File: config.mk
export PLATFORM = asap7
export DESIGN_NAME = esm_issue_buffer
export DESIGN_NICKNAME = d
export VERILOG_FILES = /design/src/rtl/esm_pkg.sv /design/src/rtl/esm_free_slot_finder.sv /design/src/rtl/esm_issue_buffer.sv
export SDC_FILE = /design/constraint.sdc
export NUM_CORES = 1
export LEC_CHECK = 0
export ABC_AREA = 1
export ABC_CLOCK_PERIOD_IN_PS = 400
export BUFFER_PORTS_ARGS = -buffer_cell BUFx2_ASAP7_75t_R
export CAP_MARGIN = 20
export CORE_ASPECT_RATIO = 1.4
export CORE_MARGIN = 1.5
export CORE_UTILIZATION = 45
export CORNER = BC
export CTS_BUF_LIST = BUFx8_ASAP7_75t_R BUFx16f_ASAP7_75t_R
export CTS_CLUSTER_SIZE = 40
export DETAILED_ROUTE_END_ITERATION = 16
export PLACE_DENSITY_LB_ADDON = 0.1
export SLEW_MARGIN = 30
export SYNTH_ARGS = -nofsm -noshare
export SYNTH_HDL_FRONTEND = slang
export SYNTH_HIERARCHICAL = 1
export SYNTH_MINIMUM_KEEP_SIZE = 0
export SYNTH_SLANG_ARGS = --single-unit
File: constraint.sdc
# times in ps, capacitances in fF
create_clock -name clk -period 400 [get_ports clk]
set_input_delay 20 -clock clk [delete_from_list [all_inputs] [get_ports clk]]
set_output_delay 20 -clock clk [all_outputs]
set_load 2 [all_outputs]
File: src/rtl/esm_pkg.sv
// Shared definitions for the ESM issue buffer: index width helper,
// output-stage state encodings and statistics counter width.
package esm_pkg;

    // Index width needed to address n entries.
    function automatic int IDX_W(input int n);
        return $clog2(n);
    endfunction

    // Output stage: EMPTY has nothing to present, HELD presents out_data.
    typedef enum logic {
        S_EMPTY = 1'b0,
        S_HELD  = 1'b1
    } out_state_t;

    localparam int          STAT_W   = 32;
    localparam logic [31:0] STAT_MAX = 32'hFFFF_FFFF;

endpackage

File: src/rtl/esm_free_slot_finder.sv
// Priority encoder over the free-slot vector: returns the lowest free index
// and a flag telling whether any slot is free at all.
module esm_free_slot_finder
    import esm_pkg::*;
#(
    parameter int bs = 16,
    localparam int IW = IDX_W(bs)
) (
    input  logic [bs-1:0] free_vec,
    output logic [IW-1:0] idx,
    output logic          any_free
);

    // Scan from the top down so the lowest set bit is the last one written.
    always_comb begin
        // NOTE: every output gets a default first so no path leaves it unassigned (no latch).
        idx      = '0;
        any_free = |free_vec;
        for (int i = bs - 1; i >= 0; i--) begin
            if (free_vec[i]) idx = IW'(i);
        end
    end

endmodule

File: src/rtl/esm_issue_buffer.sv
// bs-entry holding buffer in front of ESM_core_IIM. Entries are allocated
// into the lowest free slot, woken, picked by the core via buffer_index and
// issued through a one-deep output stage.
// Optional feature: define ESM_ISSUE_STATS_EN to add stat_issued/stat_miss.
module esm_issue_buffer
    import esm_pkg::*;
#(
    parameter int bs = 16,
    parameter int DW = 32,
    localparam int IW = IDX_W(bs)
) (
    input  logic          clk,
    input  logic          rst,
    input  logic          in_valid,
    output logic          in_ready,
    input  logic [DW-1:0] in_data,
    input  logic          in_rdy_now,
    input  logic          wake_valid,
    input  logic [IW-1:0] wake_idx,
    output logic [bs-1:0] ready_index,
    output logic          esm_start,
    input  logic [IW-1:0] buffer_index,
    output logic          out_valid,
    input  logic          out_ready,
    output logic [DW-1:0] out_data,
    output logic [IW-1:0] out_idx,
    output logic [IW:0]   count
`ifdef ESM_ISSUE_STATS_EN
    ,
    output logic [STAT_W-1:0] stat_issued,
    output logic [STAT_W-1:0] stat_miss
`endif
);

    logic [bs-1:0] valid_q;
    logic [bs-1:0] ready_q;
    logic [DW-1:0] payload_q [bs];
    out_state_t    state_q;
    out_state_t    state_d;

    logic [bs-1:0] free_vec;
    logic [IW-1:0] alloc_idx;
    logic          any_free;
    logic          alloc;
    logic          issue;
    logic          out_slot_free;
    logic          sel_ready;

    // Free slots come from registered valid bits only: a slot issued this
    // cycle becomes allocatable next cycle, never in the same one.
    assign free_vec = ~valid_q;

    esm_free_slot_finder #(.bs(bs)) u_free_slot_finder (
        .free_vec (free_vec),
        .idx      (alloc_idx),
        .any_free (any_free)
    );

    // in_ready comes from the registered count, so a full buffer stays full
    // during the cycle that issues an entry.
    assign in_ready      = (count < (IW + 1)'(bs));
    assign alloc         = in_valid & in_ready & any_free;
    assign ready_index   = valid_q & ready_q;
    assign out_slot_free = (state_q == S_EMPTY) | out_ready;
    assign sel_ready     = ready_index[buffer_index];
    assign issue         = out_slot_free & sel_ready;
    assign esm_start     = (|ready_index) & out_slot_free;
    assign out_valid     = (state_q == S_HELD);

    // Entry bookkeeping: wake first, then issue clears, then allocation sets;
    // later assignments win, so a wake on an issued slot has no effect.
    always_ff @(posedge clk or posedge rst) begin
        if (rst) begin
            // NOTE: sequential state uses non-blocking assignments so every flop samples pre-edge values.
            valid_q <= '0;
            ready_q <= '0;
        end else begin
            if (wake_valid && valid_q[wake_idx]) ready_q[wake_idx] <= 1'b1;
            if (issue) begin
                valid_q[buffer_index] <= 1'b0;
                ready_q[buffer_index] <= 1'b0;
            end
            if (alloc) begin
                valid_q[alloc_idx] <= 1'b1;
                ready_q[alloc_idx] <= in_rdy_now;
            end
        end
    end

    // Payload storage written on allocation.
    // NOTE: the payload array has no reset; valid_q guards every read, so clearing it would only cost flops.
    always_ff @(posedge clk) begin
        if (alloc) payload_q[alloc_idx] <= in_data;
    end

    // Occupancy counter: alloc and issue in the same cycle cancel out.
    always_ff @(posedge clk or posedge rst) begin
        if (rst) begin
            count <= '0;
        end else begin
            case ({alloc, issue})
                2'b10:   count <= count + (IW + 1)'(1);
                2'b01:   count <= count - (IW + 1)'(1);
                default: count <= count;
            endcase
        end
    end

    // Output-stage state register.
    always_ff @(posedge clk or posedge rst) begin
        if (rst) state_q <= S_EMPTY;
        else     state_q <= state_d;
    end

    // Output-stage next state: issue always lands in HELD; HELD drains when accepted.
    always_comb begin
        state_d = state_q;
        case (state_q)
            S_EMPTY: if (issue) state_d = S_HELD;
            S_HELD: begin
                if (issue)          state_d = S_HELD;
                else if (out_ready) state_d = S_EMPTY;
            end
            default: state_d = S_EMPTY;
        endcase
    end

    // Output data register: loads only on issue, otherwise holds stable.
    always_ff @(posedge clk or posedge rst) begin
        if (rst) begin
            out_data <= '0;
            out_idx  <= '0;
        end else if (issue) begin
            out_data <= payload_q[buffer_index];
            out_idx  <= buffer_index;
        end
    end

`ifdef ESM_ISSUE_STATS_EN
    logic miss;
    assign miss = out_slot_free & (|ready_index) & ~sel_ready;

    // Saturating issue and stale-selection counters.
    always_ff @(posedge clk or posedge rst) begin
        if (rst) begin
            stat_issued <= '0;
            stat_miss   <= '0;
        end else begin
            if (issue && stat_issued != STAT_MAX) stat_issued <= stat_issued + 1'b1;
            if (miss && stat_miss != STAT_MAX)    stat_miss   <= stat_miss + 1'b1;
        end
    end
`endif

endmodule

After elaboration in Yosys (flattened, before gate mapping)
Memories as Yosys holds them, arrays and structs flattened. A register that Yosys moved wholly into a read port is not among the register bits.
Index checks and enable logic that the tools add are counted.

word-level totals
  RAM bits = 512
  register bits = 42
  word-level logic and storage cells = 76
  output and inout port bits = 60
  memories kept = 1

operators by class
  mux-type cells = 39
  bitwise operators = 13
  add/subtract/negate cells = 2
  $lt $le $gt $ge = 7
  equal/unequal tests = 2
  reductions and logical operators = 7

memories
  memory     depth  width  read ports  clocked after memory_dff  wr ports  line                    text
  payload_q  16     32     1           1                         1         esm_issue_buffer.sv:37  logic [DW-1:0] payload_q [bs];

operator list
  operator                                                                       number
  16-bit 2-to-1 mux                                                              5
  4-bit 2-to-1 mux                                                               16
  16-bit AND                                                                     3
  16-bit NOT                                                                     2
  16-bit OR                                                                      2
  16-bit OR reduction                                                            2
  16-bit bitwise mux                                                             1
  4-bit by 5-bit less-than comparator with 1-bit output (second input constant)  3
  1-bit demux with 4-bit select                                                  3
  4-bit by 1-bit >= comparator with 1-bit output (second input constant)         3
  1-bit 2-to-1 mux                                                               10
  5-bit one-hot mux with 2 select lines                                          1
  1-bit binary-select mux with 4-bit select                                      2
  5-bit by 1-bit adder with 5-bit output (second input constant)                 1
  5-bit less-than comparator (second input constant)                             1
  5-bit by 1-bit subtractor with 5-bit output (second input constant)            1
  1-bit AND                                                                      4
  1-bit logical AND                                                              4
  2-bit by 1-bit == test with 1-bit output (second input constant)               1
  2-bit == test (second input constant)                                          1
  1-bit one-hot mux with 2 select lines                                          1
  2-bit nonzero test                                                             1
  1-bit NOT                                                                      1
  1-bit OR                                                                       1

Longest topological paths before layout
Gate-level depths: netlist (run 1).

  word-level depth = 23
  mapped depth = 16

Modules after synthesis
Netlist (run 1), hierarchy kept.

modules (own cells, without submodules)
  module                area an instance (um^2)  times used  cells an instance
  esm_issue_buffer      396.926                  1           3250
  esm_free_slot_finder  3.499                    1           39

Worst setup path after synthesis (run 1)
Ideal clock, no wire load.

  path type = reg2reg
  from = register valid_q[0]
  to = register count[3]
  clock period less this slack = 312.9 ps
  arrival time = 298.2 ps
  setup slack = 87.1 ps
  data required time = 385.3 ps
  cell stages (with the launch flop) = 13
  setup time = 14.7 ps
  buffers on the path = 1
  cell sequence = DFFASRHQNx1 -> OR4x1 -> OR4x1 -> OR2x2 -> AND3x1 -> BUFx2 -> NOR2x1 -> FAx1 -> INVx1 -> FAx1 -> AO21x1 -> OAI21x1 -> XOR2x2

RTL lines
  element                                                                             line                        text
  start, declared                                                                     esm_issue_buffer.sv:35      logic [bs-1:0] valid_q;
  start signal, assigned                                                              esm_issue_buffer.sv:75      valid_q <= '0;
  start signal, assigned by index                                                     esm_issue_buffer.sv:80      valid_q[buffer_index] <= 1'b0;
  start signal, assigned by index                                                     esm_issue_buffer.sv:84      valid_q[alloc_idx] <= 1'b1;
  16-bit NOT (*)                                                                      esm_issue_buffer.sv:51      assign free_vec = ~valid_q;
  16-bit OR reduction (*)                                                             esm_free_slot_finder.sv:18  any_free = |free_vec;
  via any_free                                                                        esm_issue_buffer.sv:43      logic any_free;
  1-bit AND (*)                                                                       esm_issue_buffer.sv:62      assign alloc = in_valid & in_ready & any_free;
  2-bit by 1-bit == test with 1-bit output / 2-bit == test (equally long branches)    esm_issue_buffer.sv:101     case ({alloc, issue})
  5-bit one-hot mux with 2 select lines / 2-bit nonzero test (equally long branches)  -
  end signal, assigned                                                                esm_issue_buffer.sv:102     2'b10: count <= count + (IW + 1)'(1);
  end signal, assigned                                                                esm_issue_buffer.sv:103     2'b01: count <= count - (IW + 1)'(1);
  end signal, assigned                                                                esm_issue_buffer.sv:104     default: count <= count;
  end, declared                                                                       esm_issue_buffer.sv:27      output logic [IW:0] count

The timed path passes the listed nets; every way through them passes the cells marked *. The select of a mux whose other input is x is not followed.
A chain may end at the register's enable or synchronous reset.

Final worst setup path (run 1)
  from = register valid_q[12]
  to = memory payload_q[0][5]

RTL lines
  element                                 line                        text
  16-bit NOT                              esm_issue_buffer.sv:51
  16-bit OR reduction                     esm_free_slot_finder.sv:18
  via any_free                            esm_issue_buffer.sv:43
  1-bit AND                               esm_issue_buffer.sv:62
  1-bit 2-to-1 mux                        esm_issue_buffer.sv:93      if (alloc) payload_q[alloc_idx] <= in_data;
  1-bit 2-to-1 mux (not written as such)  esm_issue_buffer.sv:93
  end, declared                           esm_issue_buffer.sv:37

The timed path passes the listed nets, and every way through them passes these cells.

==> results.toml, run 1 <==
[run_status]
outcome = "complete, no violations"

[finish]
final_util_pct = 48.7
drive_gt1_share_pct = 16.1
fill_cells = 4625
num_antenna_cells = 0
layout.nets = 3477
finalNonFillerCells = 3778
stdcell_area_sq_um = 430
area_growth_pct = 7.36

[power]
power.density_mw_per_mm2 = 18200
switching_power_mw = 2.89
power_mw = 7.84
power_leakage_nw = 269
intPower_mw = 4.95
ir_worst_vdd_uv = 6690
swShare_pct = 36.8
pwr-share-clk_pct = 19.6
power_frac_seq_pct = 43.9
combPwrFrac_pct = 36.5

[place]
dp_hpwl_mm = 6.15
place_congestion = 0.573
port_buffers = 105
post-place-cells = 3577
post_dp_cell_area_sq_um = 407
place_ws_ps = 61.0

[routing]
drtAntennaViolNets = 0
vias = 30078
avgViaCountPerCell = 7.96
drtIter0Drc = 724
wl_mm = 10.7
wl_per_cell_um = 2.83
first_pass_iters = 5
drcViolationCount = 0

[synth]
yosysWarnings = 33
synth_area_leader_cell = "DFFHQNx1"
synth_seq_area_share_pct = 44.3
synth.distinct_cells = 33
synthCells = 3289
avgSynthCellArea_sq_um = 0.122
syn_area_sq_um = 400
synth_top_area_share_pct = 37.3
ys_ff_latch = 586
synthTopCellsByArea = "DFFHQNx1, AO21x1, AND3x1"

[floorplan]
core.rowCount = 130
die_y_um = 38.3
die_area_sq_mm = 0.00108
coreArea_sq_um = 883
initial_core_util_pct = 45.3
dieWidth_um = 28.2
num_io_pins = 106

[grt]
grt_max_degree = 131
overflow = 0
grt_usage_pct = 11.5
grt_pass1_vias = 27007
grt_pass1_wl_mm = 15.8

[clock_network]
hold_buffers = 144
clk_path_buf_depth = 3
cts_setup_buffers = 0
cts-resized-gates = 0
cts_made_buffers = 29
clock-sinks = 586
clk_latency_ps = 84
cts_tree = "done"
h-tree-depth = 1
clockRootBuffer = "BUFx8"
clk_pin_slew_worst_paths_ps = 18

[critical_path]
crit_path_end_kind = "flip-flop"
critPathKind = "flip-flop to flip-flop"
slowest_stage = "DFFASRHQNx1"
critPathArrivalTime_ps = 462
crit_chain = "OR4x1, OR4x1, OR2x2, AND3x1, AND3x2, BUFx6f, AND3x1, AO21x1"
cpPeakStageDelay_ps = 58
start_kind = "flip-flop"
cp.required_ps = 469
cp_max_fo = 130

[sta]
final-hold-violation-count = 0
grt_setup_unrepaired = "false"
holdWs_ps = 3.18
fin_crit_sh_pct = 98.3
final_max_slew_viol_count = 0
worst_slack_ps = 6.75
finClkSkew_ps = 10.3
clock.fmax_mhz = 2540
finalCriticalPeriod_ps = 393
relSlewSlack_pct = 2.39
worstMarginPinSlew_ps = 312
finalSetupViolCount = 0
setup_tns_ps = 0

[job]
maxCapViolations = 0

[worst_hold_path]
min_path_type = "input pin to flip-flop"
## worst paths after layout
path                                  start  slack, ps          endpoint  cells past startpoint
setup / recovery                valid_q[12]          7   payload_q[0][5]                      8
hold / removal                  in_data[15]          3  payload_q[6][15]                      5
setup reg to reg                valid_q[12]          7   payload_q[0][5]                      8
hold reg to reg            payload_q[10][9]         44  payload_q[10][9]                      2
max in group asynchronous               rst        327        valid_q[9]                      7
min in group asynchronous               rst         15       ready_q[15]                      7
## per-layer routing
metal | share of wire, % | wire length (um) | GRT usage, %
M7 | 0 | 0 | 0
M6 | 0 | 0 | 0
M5 | 1.4 | 155 | 1.37
M4 | 8.9 | 957 | 1.46
M3 | 51 | 5500 | 25.3
M2 | 38 | 4100 | 27.1
## synthesized netlist by cell type
master / instances
AO31x2: 1
AO22x1: 264
AND2x2: 29
XOR2x2: 3
OR5x1: 2
AND2x4: 1
BUFx6f: 4
FAx1: 2
AND3x1: 532
AOI22x1: 6
OA21x2: 132
OAI21x1: 30
AOI211x1: 2
AO21x1: 567
INVx4: 1
BUFx3: 3
NOR2x2: 3
BUFx2: 273
INVx3: 1
NAND2x1: 80
OAI22x1: 3
NAND2x2: 2
OR2x2: 1
DFFASRHQNx1: 74
OR4x1: 39
TIEHIx1: 1
INVx2: 5
AND4x1: 1
AOI21x1: 25
INVx1: 614
OA211x2: 2
NOR2x1: 74
DFFHQNx1: 512
## sequential cells by signal, indices dropped and copies added, names as in the netlist
signal and flops:
payload_q 512, count 5, valid_q 16, out_valid 1
out_data 32, ready_q 16, out_idx 4
## power groups by stage
stage,clock (mW),combinational [mW],sequential (mW)
2_1_floorplan,0,2.34,3.50
5_1_grt,1.61,2.98,3.46
3_5_place_dp,0,2.78,3.52
4_1_cts,1.54,2.83,3.45
6_report,1.53,2.86,3.44
3_3_place_gp,0,2.76,3.52
## cell type report
cell class | count | area, sq um | share of cell area, %
clock buffer | 33 | 9.86 | 2.29
clock inverter | 21 | 1.71 | 0.397
inverter | 621 | 27.3 | 6.36
multi-input combinational | 1801 | 175 | 40.8
sequential | 586 | 177 | 41.3
tap | 326 | 9.51 | 2.21
tie | 74 | 3.24 | 0.753
timing repair buffer | 316 | 25.5 | 5.92
## placed cells by master (no fill, tap or decap), types with 6 or more instances in the layout
cell         count
OAI21x1         30
INVx2           14
AO22x1         264
BUFx2          250
BUFx16f         30
INVx3            6
AO21x1         567
OA21x2         132
TIEHIx1         74
NOR2x2           6
AND2x2          28
AOI21x1         25
BUFx3           47
OR4x1           39
INVx1          617
BUFx6f          17
AND3x1         528
DFFHQNx1       512
DFFASRHQNx1     74
AOI22x1          6
NOR2x1          71
NAND2x1         80
## worst max-delay path, delay by kind of cell (launching register included)
| family | cells | cell delay (ps) |
|---|---|---|
| compound gates | 1 | 13 |
| simple gates | 6 | 183 |
| buf+inv | 1 | 32 |
| flops | 1 | 58 |
## logic make-up (layout without fill, tap and decap cells)
group,count (synthesis),after routing,share of synthesized area (%)
xor+xnor,3,3,0.120
flops,586,586,44.3
fa+ha+maj,2,2,0.102
other cells,1,74,0.0109
simple gates,764,764,16.9
compound gates,1032,1032,26.5
buf+inv,901,991,12.0
(Power assumes the default switching activity.)
==> run 2: changes to the inputs <==
--- a/config.mk
+++ b/config.mk
@@ -7,7 +7,6 @@
 export LEC_CHECK = 0
 export ABC_AREA = 1
 export ABC_CLOCK_PERIOD_IN_PS = 400
-export BUFFER_PORTS_ARGS = -buffer_cell BUFx2_ASAP7_75t_R
 export CAP_MARGIN = 20
 export CORE_ASPECT_RATIO = 1.4
 export CORE_MARGIN = 1.5
@@ -16,7 +15,9 @@
 export CTS_BUF_LIST = BUFx8_ASAP7_75t_R BUFx16f_ASAP7_75t_R
 export CTS_CLUSTER_SIZE = 40
 export DETAILED_ROUTE_END_ITERATION = 16
+export DONT_BUFFER_PORTS = 1
 export PLACE_DENSITY_LB_ADDON = 0.1
+export SETUP_SLACK_MARGIN = 15.0
 export SLEW_MARGIN = 30
 export SYNTH_ARGS = -nofsm -noshare
 export SYNTH_HDL_FRONTEND = slang
==> results.toml, run 2 (synthesized netlist as in run 1, its figures left out) <==
[run_status]
outcome = "complete, no violations"

[critical_path]
cp.required_ps = 473
crit_path_end_kind = "flip-flop"
start_kind = "flip-flop"
cpPeakStageDelay_ps = 59
slowest_stage = "DFFASRHQNx1"
cp_top_family = "simple AND/OR/NAND/NOR gates"
startpoint = "valid_q[0]"
critPathArrivalTime_ps = 446
cp_max_fo = 51
critPathKind = "flip-flop to flip-flop"
worstReg2RegStart = "valid_q[0]"
cp_num_buf_inv = 4
crit_chain = "OR4x1, OR4x1, OR2x2, AND3x1, AND3x2, BUFx6f, BUFx16f, AND3x1, BUFx2, AO21x1, BUFx2"

[finish]
finalNonFillerCells = 3812
layout.nets = 3511
largest-register = "payload_q"
area_growth_pct = 8.07
layout_common_cells = "INVx1, AO21x1, AND3x1"
drive_gt1_share_pct = 17.0
reg_top3 = "payload_q: 512 flops, out_data: 32 flops"
largest_reg_flops = 512
final_util_pct = 49.0
num_antenna_cells = 0
layout_commonest_cell = "INVx1"

[floorplan]
coreArea_sq_um = 883
num_io_pins = 106
core.rowCount = 130
dieWidth_um = 28.2
die_y_um = 38.3
initial_core_util_pct = 45.3
die_area_sq_mm = 0.00108

[routing]
avgViaCountPerCell = 7.96
first_pass_iters = 4
drtIter0Drc = 675
wl_mm = 11.1
vias = 30333
wl_per_cell_um = 2.92
route.m4.wl_mm = 1.07
drtAntennaViolNets = 0
m3_length_mm = 5.81
drt-m2-wl_mm = 4.11
drcViolationCount = 0

[sta]
relSlewSlack_pct = 28.9
finClkSkew_ps = 10.6
clock.fmax_mhz = 2680
setup_tns_ps = 0
final-hold-violation-count = 0
worstMarginPinSlew_ps = 228
final_max_slew_viol_count = 0
fin_crit_sh_pct = 93.4
grt_setup_unrepaired = "false"
finalCriticalPeriod_ps = 374
finalSetupViolCount = 0

[grt]
busiest_layer = "M2"
m3_usage_pct = 26.7
grt_pass1_wl_mm = 16.3
use_m2_pct = 27.4
grt_use_m4_pct = 1.85
grt_max_degree = 129
grt_pass1_vias = 27607
overflow = 0
grt_usage_pct = 11.9

[place]
dp_hpwl_mm = 6.08
port_buffers = 0
place_congestion = 0.556
post-place-cells = 3475

[worst_hold_path]
min_path_type = "input pin to flip-flop"
hold_start = "wake_idx[2]"

[clock_network]
clk_path_buf_depth = 3
hold_buffers = 280
clockRootBuffer = "BUFx8"
clock-sinks = 586
cts_made_buffers = 30
cts-resized-gates = 0
cts_setup_buffers = 0
clk_latency_ps = 80
h-tree-depth = 1
cts_tree = "done"
clk_pin_slew_worst_paths_ps = 18

[job]
maxCapViolations = 0

[power]
power.density_mw_per_mm2 = 18200
power_leakage_nw = 272
ir_worst_vdd_uv = 9200
power_mw = 7.87
run 2: changes by cell type in the layout (fill, tap and decap cells not counted), sizes merged:
cell,previous run,this run
BUF,349,385
INV,641,639
run 2: report_power, final:
| group | switching (mW) | leakage [nW] | internal, mW |
|---|---|---|---|
| Combinational | 1.84 | 169 | 0.991 |
| Clock | 0.820 | 11.7 | 0.778 |
| Sequential | 0.236 | 91.3 | 3.21 |
run 2: area by class of cell:
cell class	instances	area [sq um]
Multi-Input combinational cell	1801	175
Sequential cell	586	177
Clock inverter	19	1.75
Clock buffer	36	10.5
Tap cell	326	9.51
Fill cell	4636	451
Timing Repair Buffer	349	27.7
Tie cell	74	3.24
Inverter	621	27.3
run 2: metal layers:
layer | vias to the layer above | part of all wire (%)
M1 | 11184 | -
M3 | 1881 | 52
M4 | 131 | 9.6
M5 | 0 | 1.3
M7 | - | 0
M6 | 0 | 0
M2 | 17137 | 37
run 2: worst paths after layout:
check | to | slack, ps | depth (start not counted)
hold reg to reg | payload_q[14][9] | 44 | 2
min in group asynchronous | out_data[26] | 10 | 7
max in group asynchronous | out_data[3] | 332 | 6
setup / recovery | payload_q[4][11] | 26 | 11
setup reg to reg | payload_q[4][11] | 26 | 11
hold / removal | ready_q[0] | 6 | 7
run 2: stage by stage:
step | setup slack [ps] | cell area [sq um] | hold WS, ps
final | 26.5 | 433 | 6.27
after CTS | 46.9 | 432 | 0.187
after floorplan | 87.1 | 404 | 22.4
after detailed placement | 62.7 | 399 | 24.0
after global placement | 67.9 | 399 | 23.9
after global routing | 24.7 | 433 | 2.37
run 2: worst min-delay path: stages:
cell and delay (ps):
BUFx2 10, BUFx2 14, NOR2x1 19, NAND2x1 13, OAI21x1 7, NAND2x1 8, AOI21x1 7
==> run 3: changes to the inputs <==
==> constraint.sdc (replaced) <==
# times in ps, capacitances in fF
create_clock -name clk -period 400 [get_ports clk]
set_input_delay 80 -clock clk [delete_from_list [all_inputs] [get_ports clk]]
set_output_delay 80 -clock clk [all_outputs]
set_load 2 [all_outputs]
==> results.toml, run 3 (synthesized netlist as in run 1, its figures left out) <==
[place]
place_congestion = 0.560
post-place-cells = 3476
dp_hpwl_mm = 6.19
post_dp_cell_area_sq_um = 400
port_buffers = 0

[clock_network]
clk_pin_slew_worst_paths_ps = 17
cts_setup_buffers = 0
clk_latency_ps = 82
clockRootBuffer = "BUFx8"
cts_made_buffers = 29
cts-resized-gates = 0
cts_tree = "done"
hold_buffers = 1
clock-sinks = 586
h-tree-depth = 1
clk_path_buf_depth = 3

[finish]
num_antenna_cells = 0
area_growth_pct = 2.94
largest_reg_flops = 512
layout_common_cells = "INVx1, AO21x1, AND3x1"
reg_top3 = "payload_q: 512 flops, out_data: 32 flops"
largest-register = "payload_q"
stdcell_area_sq_um = 412
layout.nets = 3232
layout_commonest_cell = "INVx1"
finalNonFillerCells = 3532
fill_cells = 4497
drive_gt1_share_pct = 9.45

[power]
ir_worst_vdd_uv = 12400
intPower_mw = 4.84
swShare_pct = 36.6
pwr-share-clk_pct = 19.9
switching_power_mw = 2.80
power_frac_seq_pct = 45.1
power.density_mw_per_mm2 = 18500
power_leakage_nw = 258
combPwrFrac_pct = 35.0
power_mw = 7.64

[sta]
grt_setup_unrepaired = "false"
clock.fmax_mhz = 2490
setup_tns_ps = -3.46
worstMarginPinSlew_ps = 349
finClkSkew_ps = 10.7
fin_crit_sh_pct = 100
finalSetupViolCount = 6
finalCriticalPeriod_ps = 401
worst_slack_ps = -1.31
final_max_slew_viol_count = 28
relSlewSlack_pct = -8.93
final-hold-violation-count = 0

[routing]
vias = 29073
wl_mm = 10.8
drt-m2-wl_mm = 4.08
first_pass_iters = 4
drcViolationCount = 0
m3_length_mm = 5.40
drtAntennaViolNets = 0
wl_per_cell_um = 3.06
drtIter0Drc = 500
avgViaCountPerCell = 8.23
route.m4.wl_mm = 1.11

[floorplan]
initial_core_util_pct = 45.3
num_io_pins = 106
die_area_sq_mm = 0.00108
core.rowCount = 130
dieWidth_um = 28.2
coreArea_sq_um = 883
die_y_um = 38.3

[critical_path]
critPathArrivalTime_ps = 467
start_kind = "flip-flop"
cp_max_fo = 81
critPathKind = "flip-flop to flip-flop"
crit_path_end_kind = "flip-flop"
cp.required_ps = 465

[grt]
grt_max_degree = 131
grt_pass1_vias = 26085
grt_usage_pct = 11.6
grt_pass1_wl_mm = 15.8
overflow = 0

[run_status]
outcome = "finished with violations"
violations = "max-slew violations, negative setup slack"

[job]
maxCapViolations = 0

[worst_hold_path]
min_path_type = "input pin to flip-flop"
run 3: layer usage:
| metal | up-vias | part of all wire, % | global-route usage (%) |
|---|---|---|---|
| M4 | 134 | 10 | 2.21 |
| M1 | 10625 | - | - |
| M3 | 1847 | 50 | 24.9 |
| M7 | - | 0 | 0 |
| M6 | 0 | 0 | 0 |
| M2 | 16467 | 38 | 27.2 |
| M5 | 0 | 2.1 | 1.80 |
run 3: critical path: stages, from the launching register on:
cell and delay, ps:
DFFASRHQNx1 58, OR4x1 22, OR4x1 15, OR2x2 16, AND3x1 41, AND3x2 39
BUFx6f 22, AND3x1 46, AO21x1 13
run 3: cell type report:
cell class / instances / area [sq um] / share of cell area (%)
well taps: 326 / 9.51 / 2.31
inverters: 621 / 27.3 / 6.63
tie cells: 74 / 3.24 / 0.785
flip-flops and latches: 586 / 177 / 43.0
clock inverters: 19 / 1.12 / 0.272
repair buffers: 71 / 8.30 / 2.01
multi-input cells: 1801 / 175 / 42.5
clock buffers: 34 / 10.0 / 2.43
run 3: power by group through the flow:
| stage | clock, mW | combinational [mW] | sequential, mW |
|---|---|---|---|
| finish | 1.52 | 2.67 | 3.44 |
| global placement | 0 | 2.63 | 3.52 |
| floorplan | 0 | 2.34 | 3.50 |
| detailed placement | 0 | 2.65 | 3.53 |
| global route | 1.59 | 2.79 | 3.47 |
| CTS | 1.53 | 2.66 | 3.45 |
run 3: path summary, 6_finish.rpt:
| check | start | endpoint | slack (ps) | depth (start not counted) |
|---|---|---|---|---|
| max in group asynchronous | rst | out_data[0] | 316 | 2 |
| min in group asynchronous | rst | out_data[24] | 9 | 1 |
| worst min-delay path | in_data[5] | payload_q[9][5] | 8 | 2 |
| worst min register to register | payload_q[5][2] | payload_q[5][2] | 44 | 2 |
| worst max-delay path | valid_q[12] | payload_q[8][22] | -1 | 8 |
| worst max register to register | valid_q[12] | payload_q[8][22] | -1 | 8 |
run 3: metrics by stage:
stage | utilization, % | hold WS (ps) | worst slack [ps]
after CTS | 46.6 | 2.35 | 51.8
after floorplan | - | 43.1 | 73.7
after detailed placement | 45.3 | 43.9 | 56.2
after global routing | 46.7 | 2.22 | 36.8
final | 46.7 | 8.28 | -1.31
after global placement | 45.3 | 43.9 | 59.6
